### src/rtl/mod_counter_prog.sv
// Programmable modulo-M up/down counter with load, one-shot stop, registered
// terminal-count pulse and a saturating wrap counter.
module mod_counter_prog #(
  parameter int WIDTH      = 8,
  parameter int WRAP_WIDTH = 8
) (
  input  logic                  Clk_In,
  input  logic                  Reset_In,
  input  logic                  Start_Stopb_In,
  input  logic                  Up_Downb_In,
  input  logic                  One_Shot_In,
  input  logic                  Load_In,
  input  logic [WIDTH-1:0]      Load_Value_In,
  input  logic [WIDTH-1:0]      MOD_Value_In,
  output logic [WIDTH-1:0]      Count_Out,
  output logic                  Terminal_Count_Out,
  output logic [WRAP_WIDTH-1:0] Wrap_Count_Out,
  output logic                  Done_Out,
  output logic                  Busy_Out
);

  typedef enum logic [1:0] {IDLE, RUN, DONE} state_e;

  localparam logic [WIDTH-1:0]      ONE      = {{(WIDTH-1){1'b0}}, 1'b1};
  localparam logic [WRAP_WIDTH-1:0] WRAP_ONE = {{(WRAP_WIDTH-1){1'b0}}, 1'b1};
  localparam logic [WRAP_WIDTH-1:0] WRAP_MAX = {WRAP_WIDTH{1'b1}};

  state_e                state_q, state_d;
  logic [WIDTH-1:0]      count_q, count_d;
  logic [WIDTH-1:0]      mS_q, mS_d;
  logic                  osS_q, osS_d;
  logic                  tc_q, tc_d;
  logic [WRAP_WIDTH-1:0] wrap_q, wrap_d;

  logic [WIDTH-1:0]      stepMax;
  logic [WIDTH-1:0]      newMax;
  logic                  termEvent;

  // M-1 falls out of plain subtraction, so a modulus of 0 yields all-ones (2^WIDTH).
  // In IDLE the shadow is being refreshed on this same edge, so the live input applies.
  always_comb begin
    state_d   = state_q;
    count_d   = count_q;
    mS_d      = mS_q;
    osS_d     = osS_q;
    tc_d      = 1'b0;
    wrap_d    = wrap_q;
    termEvent = 1'b0;
    stepMax   = ((state_q == IDLE) ? MOD_Value_In : mS_q) - ONE;
    newMax    = MOD_Value_In - ONE;

    if (Load_In) begin
      mS_d    = MOD_Value_In;
      osS_d   = One_Shot_In;
      count_d = (Load_Value_In > newMax) ? newMax : Load_Value_In;
      wrap_d  = '0;
      state_d = Start_Stopb_In ? RUN : IDLE;
    end else begin
      if (state_q == IDLE) begin
        mS_d  = MOD_Value_In;
        osS_d = One_Shot_In;
      end

      if (Start_Stopb_In && (state_q != DONE)) begin
        state_d = RUN;
        if (Up_Downb_In) begin
          if (count_q >= stepMax) begin
            count_d   = '0;
            termEvent = 1'b1;
          end else begin
            count_d = count_q + ONE;
          end
        end else begin
          if (count_q == '0) begin
            count_d   = newMax;
            termEvent = 1'b1;
          end else if (count_q > stepMax) begin
            count_d = stepMax;
          end else begin
            count_d = count_q - ONE;
          end
        end
      end else if (!Start_Stopb_In) begin
        state_d = IDLE;
      end

      // The one-shot decision uses the shadow value from before this edge's capture.
      if (termEvent) begin
        tc_d   = 1'b1;
        wrap_d = (wrap_q == WRAP_MAX) ? wrap_q : wrap_q + WRAP_ONE;
        mS_d   = MOD_Value_In;
        osS_d  = One_Shot_In;
        if (osS_q) begin
          state_d = DONE;
        end
      end
    end
  end

  always_ff @(posedge Clk_In) begin
    if (Reset_In) begin
      state_q <= IDLE;
      count_q <= '0;
      mS_q    <= MOD_Value_In;
      osS_q   <= One_Shot_In;
      tc_q    <= 1'b0;
      wrap_q  <= '0;
    end else begin
      state_q <= state_d;
      count_q <= count_d;
      mS_q    <= mS_d;
      osS_q   <= osS_d;
      tc_q    <= tc_d;
      wrap_q  <= wrap_d;
    end
  end

  assign Count_Out          = count_q;
  assign Terminal_Count_Out = tc_q;
  assign Wrap_Count_Out     = wrap_q;
  assign Done_Out           = (state_q == DONE);
  assign Busy_Out           = (state_q == RUN);

endmodule

### config.mk
export PLATFORM = asap7
export DESIGN_NAME = mod_counter_prog
export DESIGN_NICKNAME = d
export VERILOG_FILES = /design/src/rtl/mod_counter_prog.sv
export SDC_FILE = /design/constraint.sdc
export NUM_CORES = 1
export LEC_CHECK = 0
export BUFFER_PORTS_ARGS = -buffer_cell BUFx2_ASAP7_75t_R
export CELL_PAD_IN_SITES_DETAIL_PLACEMENT = 2
export CELL_PAD_IN_SITES_GLOBAL_PLACEMENT = 2
export CORE_MARGIN = 3
export CORE_UTILIZATION = 40
export CORNER = TC
export CTS_BUF_LIST = BUFx4_ASAP7_75t_R BUFx8_ASAP7_75t_R BUFx16f_ASAP7_75t_R
export CTS_CLUSTER_SIZE = 30
export DETAILED_ROUTE_END_ITERATION = 10
export GPL_ROUTABILITY_DRIVEN = 0
export PLACE_DENSITY_LB_ADDON = 0.1
export SYNTH_ARGS = -nofsm -noshare
export SYNTH_HDL_FRONTEND = slang
export SYNTH_SLANG_ARGS = --single-unit
### constraint.sdc
# times in ps, capacitances in fF
create_clock -name Clk_In -period 710 [get_ports Clk_In]
set_clock_uncertainty 5 [all_clocks]
set_input_delay 106.5 -clock Clk_In [delete_from_list [all_inputs] [get_ports Clk_In]]
set_output_delay 106.5 -clock Clk_In [all_outputs]
set_load 1 [all_outputs]
==> results.ini, run 1 <==
[layout]
fillers = 727
multiInputGateArea_um2 = 31.6
fin_cells = 472
fin_area_um2 = 46.8
fin_nets = 421
area_delta_synth_final_pct = 8.37
diodes = 0
drive_gt1_frac = 0.382
seqCellArea_um2 = 8.16

[clock_tree]
clk-insertion-delay-late_ps = 59
clkTransAtPathRegs_ps = 36
cts_sinks = 28
root_buffer = BUFx4
cts_tree = built
htreeDepth = 1
clockBufferDepth = 2
holdBufCountCts = 0
numCtsBuffers = 3
post_cts_resize_count = 0
post-cts-setup-buffer-count = 0

[setup_path]
slowest_delay_ps = 88
cp.arrival_ps = 607
slowest_stage = DFFHQNx1
crit_top_cell = OR3x1
path_cells = NAND2x2 > AO21x1 > XNOR2x2 > OR5x1 > OA21x2 > AOI22x1 > AOI211x1 > OR3x1 > OR3x1 > AOI21x1
endpoint_kind = flip-flop
critPathKind = flip-flop to flip-flop
cp.required_ps = 753
reg2regPathDepth = 10
crit_fanout = 22
startpoint_type = flip-flop

[die]
ios = 41
dieWidth_um = 16.4
core_area_um2 = 104
std_cell_rows = 37
die_y_um = 16.4
dieArea_um2 = 269
initial_core_util = 0.417

[sta]
fin_crit_sh = 0.795
rsz0062_at_grt = false
period_minus_slack_ps = 564
setup_viol = 0
fmax_mhz = 1770
finalSetupTns_ps = 0
relSlewSlack = 0.623
slew_violations = 0
hold_violations = 0
worst-slew-pin-transition_ps = 121
finalWorstSetupSlack_ps = 146
hold_ws_ps = 57.5

[routing]
wire_per_inst_um = 2.55
routed_wl_um = 1210
firstDrtPassIters = 4
drc = 0
drt.antenna.violating_nets = 0
first_iter_violations = 80
num_vias = 3516
via_per_inst = 7.45

[synthesis]
async_flop_share = 0
synth.avg_cell_area_um2 = 0.115
synth_top_area_frac = 0.189
synth-seq-cells = 28
ys.flop_type = DFFHQNx1
yosysMostFrequentCell = INVx1
yosys.area.top_type = DFFHQNx1
yosysUniqueCellTypes = 40
synth_area_leaders = DFFHQNx1 19%, AO21x1 6.9%, XNOR2x2 5.2%, OR3x1 4.9%, OAI21x1 4.6%
synthesis.nets = 397
seq_area_frac_synth = 0.189
synth_cells = 375
netlist_area_um2 = 43.2
synth_common_cells = 36 x INVx1, 34 x AO21x1, 28 x DFFHQNx1, 24 x OR3x1, 22 x AND2x2
yosys_warnings = 1

[min_path]
min_path_cells = 2
min_path_type = input port to flip-flop

[grt]
overflow = 0
grt_first_pass_wirelength_um = 1810
first_global_vias = 3430
grt_max_degree = 23
track_usage = 0.0525

[pwr]
power_frac_clock = 0.155
comb_power_share = 0.486
ir_worst_vdd_uv = 1070
cellLeakagePower_nw = 37.2
p_seq_frac = 0.359
p_sw_frac = 0.388
power.internal_uw = 97.1
switchingPower_uw = 61.5
power_density_nw_per_um2 = 3390

[placed_design]
portBuffers = 40
placed_area_um2 = 46.5
hpwlAfterDp_um = 1000
placed_cells_incl_taps = 468
preCtsSetupSlack_ps = 149

[run_status]
status = finished, final reports clean

[job]
maxCapViolCount = 0

[critical path: cells and delay by family (launching register included)]
kind,cells,cell delay (ps)
xor+xnor,1,44
compound gates,5,172
flops,1,88
simple gates,4,236
[registers in the layout (all words and copies together), names as in the netlist]
signal	cells
Count_Out	8
state_q	2
Terminal_Count_Out	1
Wrap_Count_Out	8
mS_q	8
osS_q	1
[power groups by stage]
stage	combinational [mW]	clock, mW	sequential (mW)
after CTS	0.0774	0.0252	0.0570
after global placement	0.0766	0	0.0589
final	0.0771	0.0246	0.0570
after global routing	0.0807	0.0264	0.0574
after floorplan	0.0712	0	0.0539
after detailed placement	0.0772	0	0.0590
[cell type report]
class,count,share of cell area
multi-input cells,290,0.676
flip-flops and latches,28,0.174
clock buffers,3,0.00654
repair buffers,40,0.0623
clock inverters,1,0.00156
inverters,36,0.0336
well taps,74,0.0461
[per-layer routing]
layer  global-route usage  wire length [um]  vias up
M6                      0                 0        0
M1                      -                 -     1374
M5                 0.0167                61        0
M2                  0.115               494     1968
M3                  0.107               578      132
M4                 0.0139                71       42
M7                      0                 0        -
[logic make-up (layout without fill, tap and decap cells)]
logic type,count (synthesis),after routing,share of synthesized area
simple gates,141,141,0.306
compound gates,121,121,0.322
buf+inv,57,80,0.0789
flops,28,28,0.189
xor+xnor,26,26,0.0978
fa+ha+maj,2,2,0.00607
[path summary, 6_finish.rpt]
check	end	slack, ps	startpoint
setup / recovery	Wrap_Count_Out[6]$_SDFFE_PP0P_	146	state_q[0]$_SDFF_PP0_
setup reg to reg	Wrap_Count_Out[6]$_SDFFE_PP0P_	146	state_q[0]$_SDFF_PP0_
hold / removal	osS_q$_DFFE_PP_	58	One_Shot_In
hold reg to reg	Wrap_Count_Out[6]$_SDFFE_PP0P_	66	Wrap_Count_Out[6]$_SDFFE_PP0P_
[placed cells by master, fill, tap and decap left out, drive strengths merged, types with 2 or more instances in the layout]
master	n
AND2	22
AND3	21
AND4	2
AO21	34
AO22	5
AO221	4
AO32	3
AOI21	12
AOI211	3
AOI22	3
BUF	43
DFFHQN	28
INV	37
MAJ	2
NAND2	23
NAND3	4
NOR2	13
OA21	16
OA211	16
OA31	2
OAI21	17
OAI22	2
OR2	17
OR3	25
OR4	7
OR5	6
XNOR2	18
XOR2	8
[per-stage QoR]
stage               utilization  power [mW]
floorplan                     -       0.125
global route              0.452       0.164
global placement          0.448       0.135
CTS                       0.452       0.160
detailed placement        0.448       0.136
finish                    0.452       0.159
Power figures use the tool's default switching activity.
==> inputs of run 2 (changes only) <==
--- a/config.mk
+++ b/config.mk
@@ -9,7 +9,7 @@
 export CELL_PAD_IN_SITES_DETAIL_PLACEMENT = 2
 export CELL_PAD_IN_SITES_GLOBAL_PLACEMENT = 2
 export CORE_MARGIN = 3
-export CORE_UTILIZATION = 40
+export CORE_UTILIZATION = 34
 export CORNER = TC
 export CTS_BUF_LIST = BUFx4_ASAP7_75t_R BUFx8_ASAP7_75t_R BUFx16f_ASAP7_75t_R
 export CTS_CLUSTER_SIZE = 30
==> constraint.sdc (replaced) <==
# times in ps, capacitances in fF
create_clock -name Clk_In -period 500 [get_ports Clk_In]
set_clock_uncertainty 5 [all_clocks]
set_input_delay 75 -clock Clk_In [delete_from_list [all_inputs] [get_ports Clk_In]]
set_output_delay 75 -clock Clk_In [all_outputs]
set_load 1 [all_outputs]
==> run 2 against run 1 <==
Net effect: die area is 11% higher; via count is 2.9% higher; wire length is 1.4% higher; sequential power is 34% higher; critical path type unchanged; largest cell class unchanged; largest power group unchanged.
==> results.ini, run 2 (synthesis results as in run 1) <==
[run_status]
status = finished, final reports clean

[routing]
via_per_inst = 7.27
first_iter_violations = 92
routed_wl_um = 1220
num_vias = 3618
wl_m4_um = 65
drt.antenna.violating_nets = 0
wire_per_inst_um = 2.45
drc = 0
drt-m2-wl_um = 530
route.m3.wl_um = 572
firstDrtPassIters = 4

[layout]
fin_util = 0.403
fillers = 787
mostFrequentLayoutCells = 40 x BUFx2, 36 x INVx1, 34 x AO21x1
fin_area_um2 = 48.8
area_delta_synth_final_pct = 13.0
fin_nets = 441
drive_gt1_frac = 0.414
diodes = 0
final_common_cell = BUFx2

[die]
dieWidth_um = 17.3
die_y_um = 17.3
ios = 41
initial_core_util = 0.356
dieArea_um2 = 298
std_cell_rows = 40
core_area_um2 = 121

[sta]
fmax_mhz = 2100
worst-slew-pin-transition_ps = 86.0
slew_violations = 0
fin_crit_sh = 0.954
hold_ws_ps = 26.1
relSlewSlack = 0.731
finalSetupTns_ps = 0
rsz0062_at_grt = false
setup_viol = 0
hold_violations = 0
period_minus_slack_ps = 477
finalWorstSetupSlack_ps = 22.9

[min_path]
min-delay-start = One_Shot_In
min_path_type = input port to flip-flop

[placed_design]
hpwlAfterDp_um = 1020
placed_area_um2 = 48.1
preCtsSetupSlack_ps = 5.12
portBuffers = 40

[pwr]
power_density_nw_per_um2 = 4740
p_sw_frac = 0.383
cellLeakagePower_nw = 39.9
switchingPower_uw = 88.7
comb_power_share = 0.518
ir_worst_vdd_uv = 1570
power_frac_clock = 0.152
p_seq_frac = 0.329
power.internal_uw = 143

[job]
maxCapViolCount = 0

[setup_path]
reg2reg_from = state_q[0]$_SDFF_PP0_
slowest_stage = OR5x1
slowest_delay_ps = 70
cp.required_ps = 545
path_cells = BUFx3 > AND3x1 > AO21x1 > XNOR2x2 > OR5x1 > OA21x2 > AOI22x1 > AOI211x1 > OR5x1 > OAI21x1 > AND3x2
critPathLaunch = state_q[0]$_SDFF_PP0_
critPathKind = flip-flop to flip-flop
cp.arrival_ps = 522
startpoint_type = flip-flop
endpoint_kind = flip-flop
crit_fanout = 7
crit_top_cell = OR5x1

[grt]
grt_first_pass_wirelength_um = 1850
grt_max_degree = 17
first_global_vias = 3451
overflow = 0
track_usage = 0.0477

[clock_tree]
cts_sinks = 28
clk-insertion-delay-late_ps = 59
numCtsBuffers = 3
clkTransAtPathRegs_ps = 35
clockBufferDepth = 2
root_buffer = BUFx4
cts_tree = built
htreeDepth = 1

-- run 2: cell types whose count changed in the layout (fill, tap and decap cells not counted), sizes merged --
cell  previous run  this run
BUF             43        63
-- run 2: power by group through the flow --
stage	clock, mW	sequential [mW]	combinational (mW)
after floorplan	0	0.0765	0.101
final	0.0352	0.0762	0.120
after detailed placement	0	0.0791	0.119
after CTS	0.0368	0.0763	0.120
after global routing	0.0381	0.0766	0.127
after global placement	0	0.0790	0.119
-- run 2: path summary, 6_finish.rpt --
check | end | slack [ps] | cells after the start
hold / removal | osS_q$_DFFE_PP_ | 26 | 2
hold reg to reg | Wrap_Count_Out[6]$_SDFFE_PP0P_ | 66 | 3
setup reg to reg | Wrap_Count_Out[2]$_SDFFE_PP0P_ | 23 | 11
setup / recovery | Wrap_Count_Out[2]$_SDFFE_PP0P_ | 23 | 11
-- run 2: stage by stage --
stage,power [mW],std cells
6_report,0.231,498
2_1_floorplan,0.178,375
3_5_place_dp,0.199,490
5_1_grt,0.241,498
4_1_cts,0.233,494
3_3_place_gp,0.198,490
-- run 2: critical path, delay by kind of cell, from the launching register on --
family          cells  cell delay (ps)
flops               1               69
simple gates        4              175
compound gates      5              140
buf+inv             1               33
xor+xnor            1               44
-- run 2: area by class of cell --
cell class                      instances  area, um^2  share of cell area
Multi-Input combinational cell        290        31.7               0.648
Sequential cell                        28        8.16               0.167
Timing Repair Buffer                   60        4.72              0.0967
Tap cell                               80        2.33              0.0478
Inverter                               36        1.57              0.0322
Clock buffer                            3       0.306             0.00627
Clock inverter                          1      0.0729             0.00149
-- run 2: routing by layer --
layer | track usage | vias to the layer above | part of all wire
M6 | 0 | 0 | 0
M2 | 0.109 | 2020 | 0.43
M3 | 0.0952 | 142 | 0.47
M4 | 0.0113 | 43 | 0.053
M5 | 0.0148 | 0 | 0.044
M7 | 0 | - | 0
M1 | - | 1413 | -
-- run 2: repair_timing --
action | in CTS | in global routing
setup buffers | 0 | 4
setup endpoints to repair | 0 | 4
resized for setup | 0 | 1
hold buffers | 0 | 0
==> inputs of run 3 (changes only) <==
--- a/config.mk
+++ b/config.mk
@@ -16,6 +16,7 @@
 export DETAILED_ROUTE_END_ITERATION = 10
 export GPL_ROUTABILITY_DRIVEN = 0
 export PLACE_DENSITY_LB_ADDON = 0.1
+export RECOVER_POWER = 100
 export SYNTH_ARGS = -nofsm -noshare
 export SYNTH_HDL_FRONTEND = slang
 export SYNTH_SLANG_ARGS = --single-unit
==> run 3 against run 2 <==
Net effect: sequential power is essentially flat; utilization down 0.084 points; hold slack worse by 0.072 ps; largest power group unchanged.
==> results.ini, run 3 (synthesis results as in run 1) <==
[layout]
seqCellArea_um2 = 8.16
multiInputGateArea_um2 = 31.6
mostFrequentLayoutCells = 46 x BUFx2, 36 x INVx1, 34 x AO21x1
final_common_cell = BUFx2
fillers = 789
drive_gt1_frac = 0.411
diodes = 0
area_delta_synth_final_pct = 12.8
fin_nets = 441
fin_area_um2 = 48.7
fin_util = 0.402

[setup_path]
cp.required_ps = 545
critPathLaunch = state_q[0]$_SDFF_PP0_
crit_fanout = 7
reg2reg_from = state_q[0]$_SDFF_PP0_
crit_top_cell = OR5x1
critPathKind = flip-flop to flip-flop
cp_num_cells = 11
r2r_slack_ps = 24
worstReg2RegEnd = Wrap_Count_Out[2]$_SDFFE_PP0P_
crit_buf_inv = 1
startpoint_type = flip-flop
slowest_delay_ps = 70
reg2regPathDepth = 11
crit_family = simple AND/OR/NAND/NOR gates
cp.arrival_ps = 521
endpoint_kind = flip-flop
path_cells = BUFx3 > AND3x1 > AO21x1 > XNOR2x2 > OR5x1 > OA21x2 > AOI22x1 > AOI211x1 > OR5x1 > OAI21x1 > AND3x2
slowest_stage = OR5x1

[routing]
num_vias = 3619
drt-m2-wl_um = 530
via_per_inst = 7.27
route.m3.wl_um = 572
drt.antenna.violating_nets = 0
first_iter_violations = 92
drc = 0
routed_wl_um = 1220
wire_per_inst_um = 2.46
firstDrtPassIters = 4
wl_m4_um = 65

[grt]
track_usage = 0.0477
first_global_vias = 3451
grt_max_degree = 17
overflow = 0
grt_first_pass_wirelength_um = 1850

[pwr]
ir_worst_vdd_uv = 1550
cellLeakagePower_nw = 39.6
power_density_nw_per_um2 = 4740

[sta]
hold_violations = 0
finalWorstSetupSlack_ps = 23.6
relSlewSlack = 0.731
rsz0062_at_grt = false
setup_viol = 0
finalSetupTns_ps = 0
period_minus_slack_ps = 476
worst-slew-pin-transition_ps = 86.0
slew_violations = 0
fmax_mhz = 2100
fin_crit_sh = 0.953

[placed_design]
hpwlAfterDp_um = 1020
placed_area_um2 = 48.1
preCtsSetupSlack_ps = 5.12
portBuffers = 40

[die]
die_y_um = 17.3
core_area_um2 = 121
initial_core_util = 0.356
std_cell_rows = 40
dieArea_um2 = 298
dieWidth_um = 17.3
ios = 41

[clock_tree]
root_buffer = BUFx4
clockBufferDepth = 2
clk-insertion-delay-late_ps = 59
htreeDepth = 1
clkTransAtPathRegs_ps = 35
cts_tree = built
holdBufCountCts = 0
numCtsBuffers = 3
cts_sinks = 28

[run_status]
status = finished, final reports clean

[job]
maxCapViolCount = 0

[min_path]
min-delay-start = One_Shot_In
min_path_cells = 2
min_path_type = input port to flip-flop
min_to = osS_q$_DFFE_PP_

==> run 3: layer usage <==
layer	up-vias	part of all wire	GRT usage
M6	0	0	0
M2	2021	0.43	0.109
M7	-	0	0
M4	43	0.053	0.0113
M3	142	0.47	0.0952
M5	0	0.044	0.0148
M1	1413	-	-
==> run 3: how the worst max path moves through the flow <==
stage                     slack [ps]                        endpoint
after floorplan                   12       Count_Out[1]$_SDFFE_PP0P_
after global placement            12       Count_Out[0]$_SDFFE_PP0P_
after detailed placement           5       Count_Out[1]$_SDFFE_PP0P_
after CTS                         16  Wrap_Count_Out[6]$_SDFFE_PP0P_
after global routing               1                 mS_q[5]$_DFF_P_
final                             24  Wrap_Count_Out[2]$_SDFFE_PP0P_
==> run 3: cell type report <==
class,count,area share
multi-input cells,290,0.649
flip-flops and latches,28,0.168
repair buffers,60,0.0952
well taps,80,0.0479
inverters,36,0.0323
clock buffers,3,0.00628
clock inverters,1,0.00150
==> run 3: timing repair <==
item                       4_1_cts  5_1_grt
resized for setup                0        1
setup buffers                    0        4
setup endpoints to repair        0        4
==> run 3: per-stage QoR <==
step | hold slack [ps] | std cells | power [mW]
floorplan | 65.5 | 375 | 0.178
global placement | 65.7 | 490 | 0.198
detailed placement | 67.0 | 490 | 0.199
CTS | 25.7 | 494 | 0.233
global route | 24.7 | 498 | 0.241
finish | 26.1 | 498 | 0.231
==> run 3: where the power goes <==
part	switching, mW	internal [mW]	leakage, nW
logic	0.0605	0.0588	32.9
clock network	0.0234	0.0119	0.435
registers	0.00478	0.0714	6.31
total	0.0887	0.142	39.6
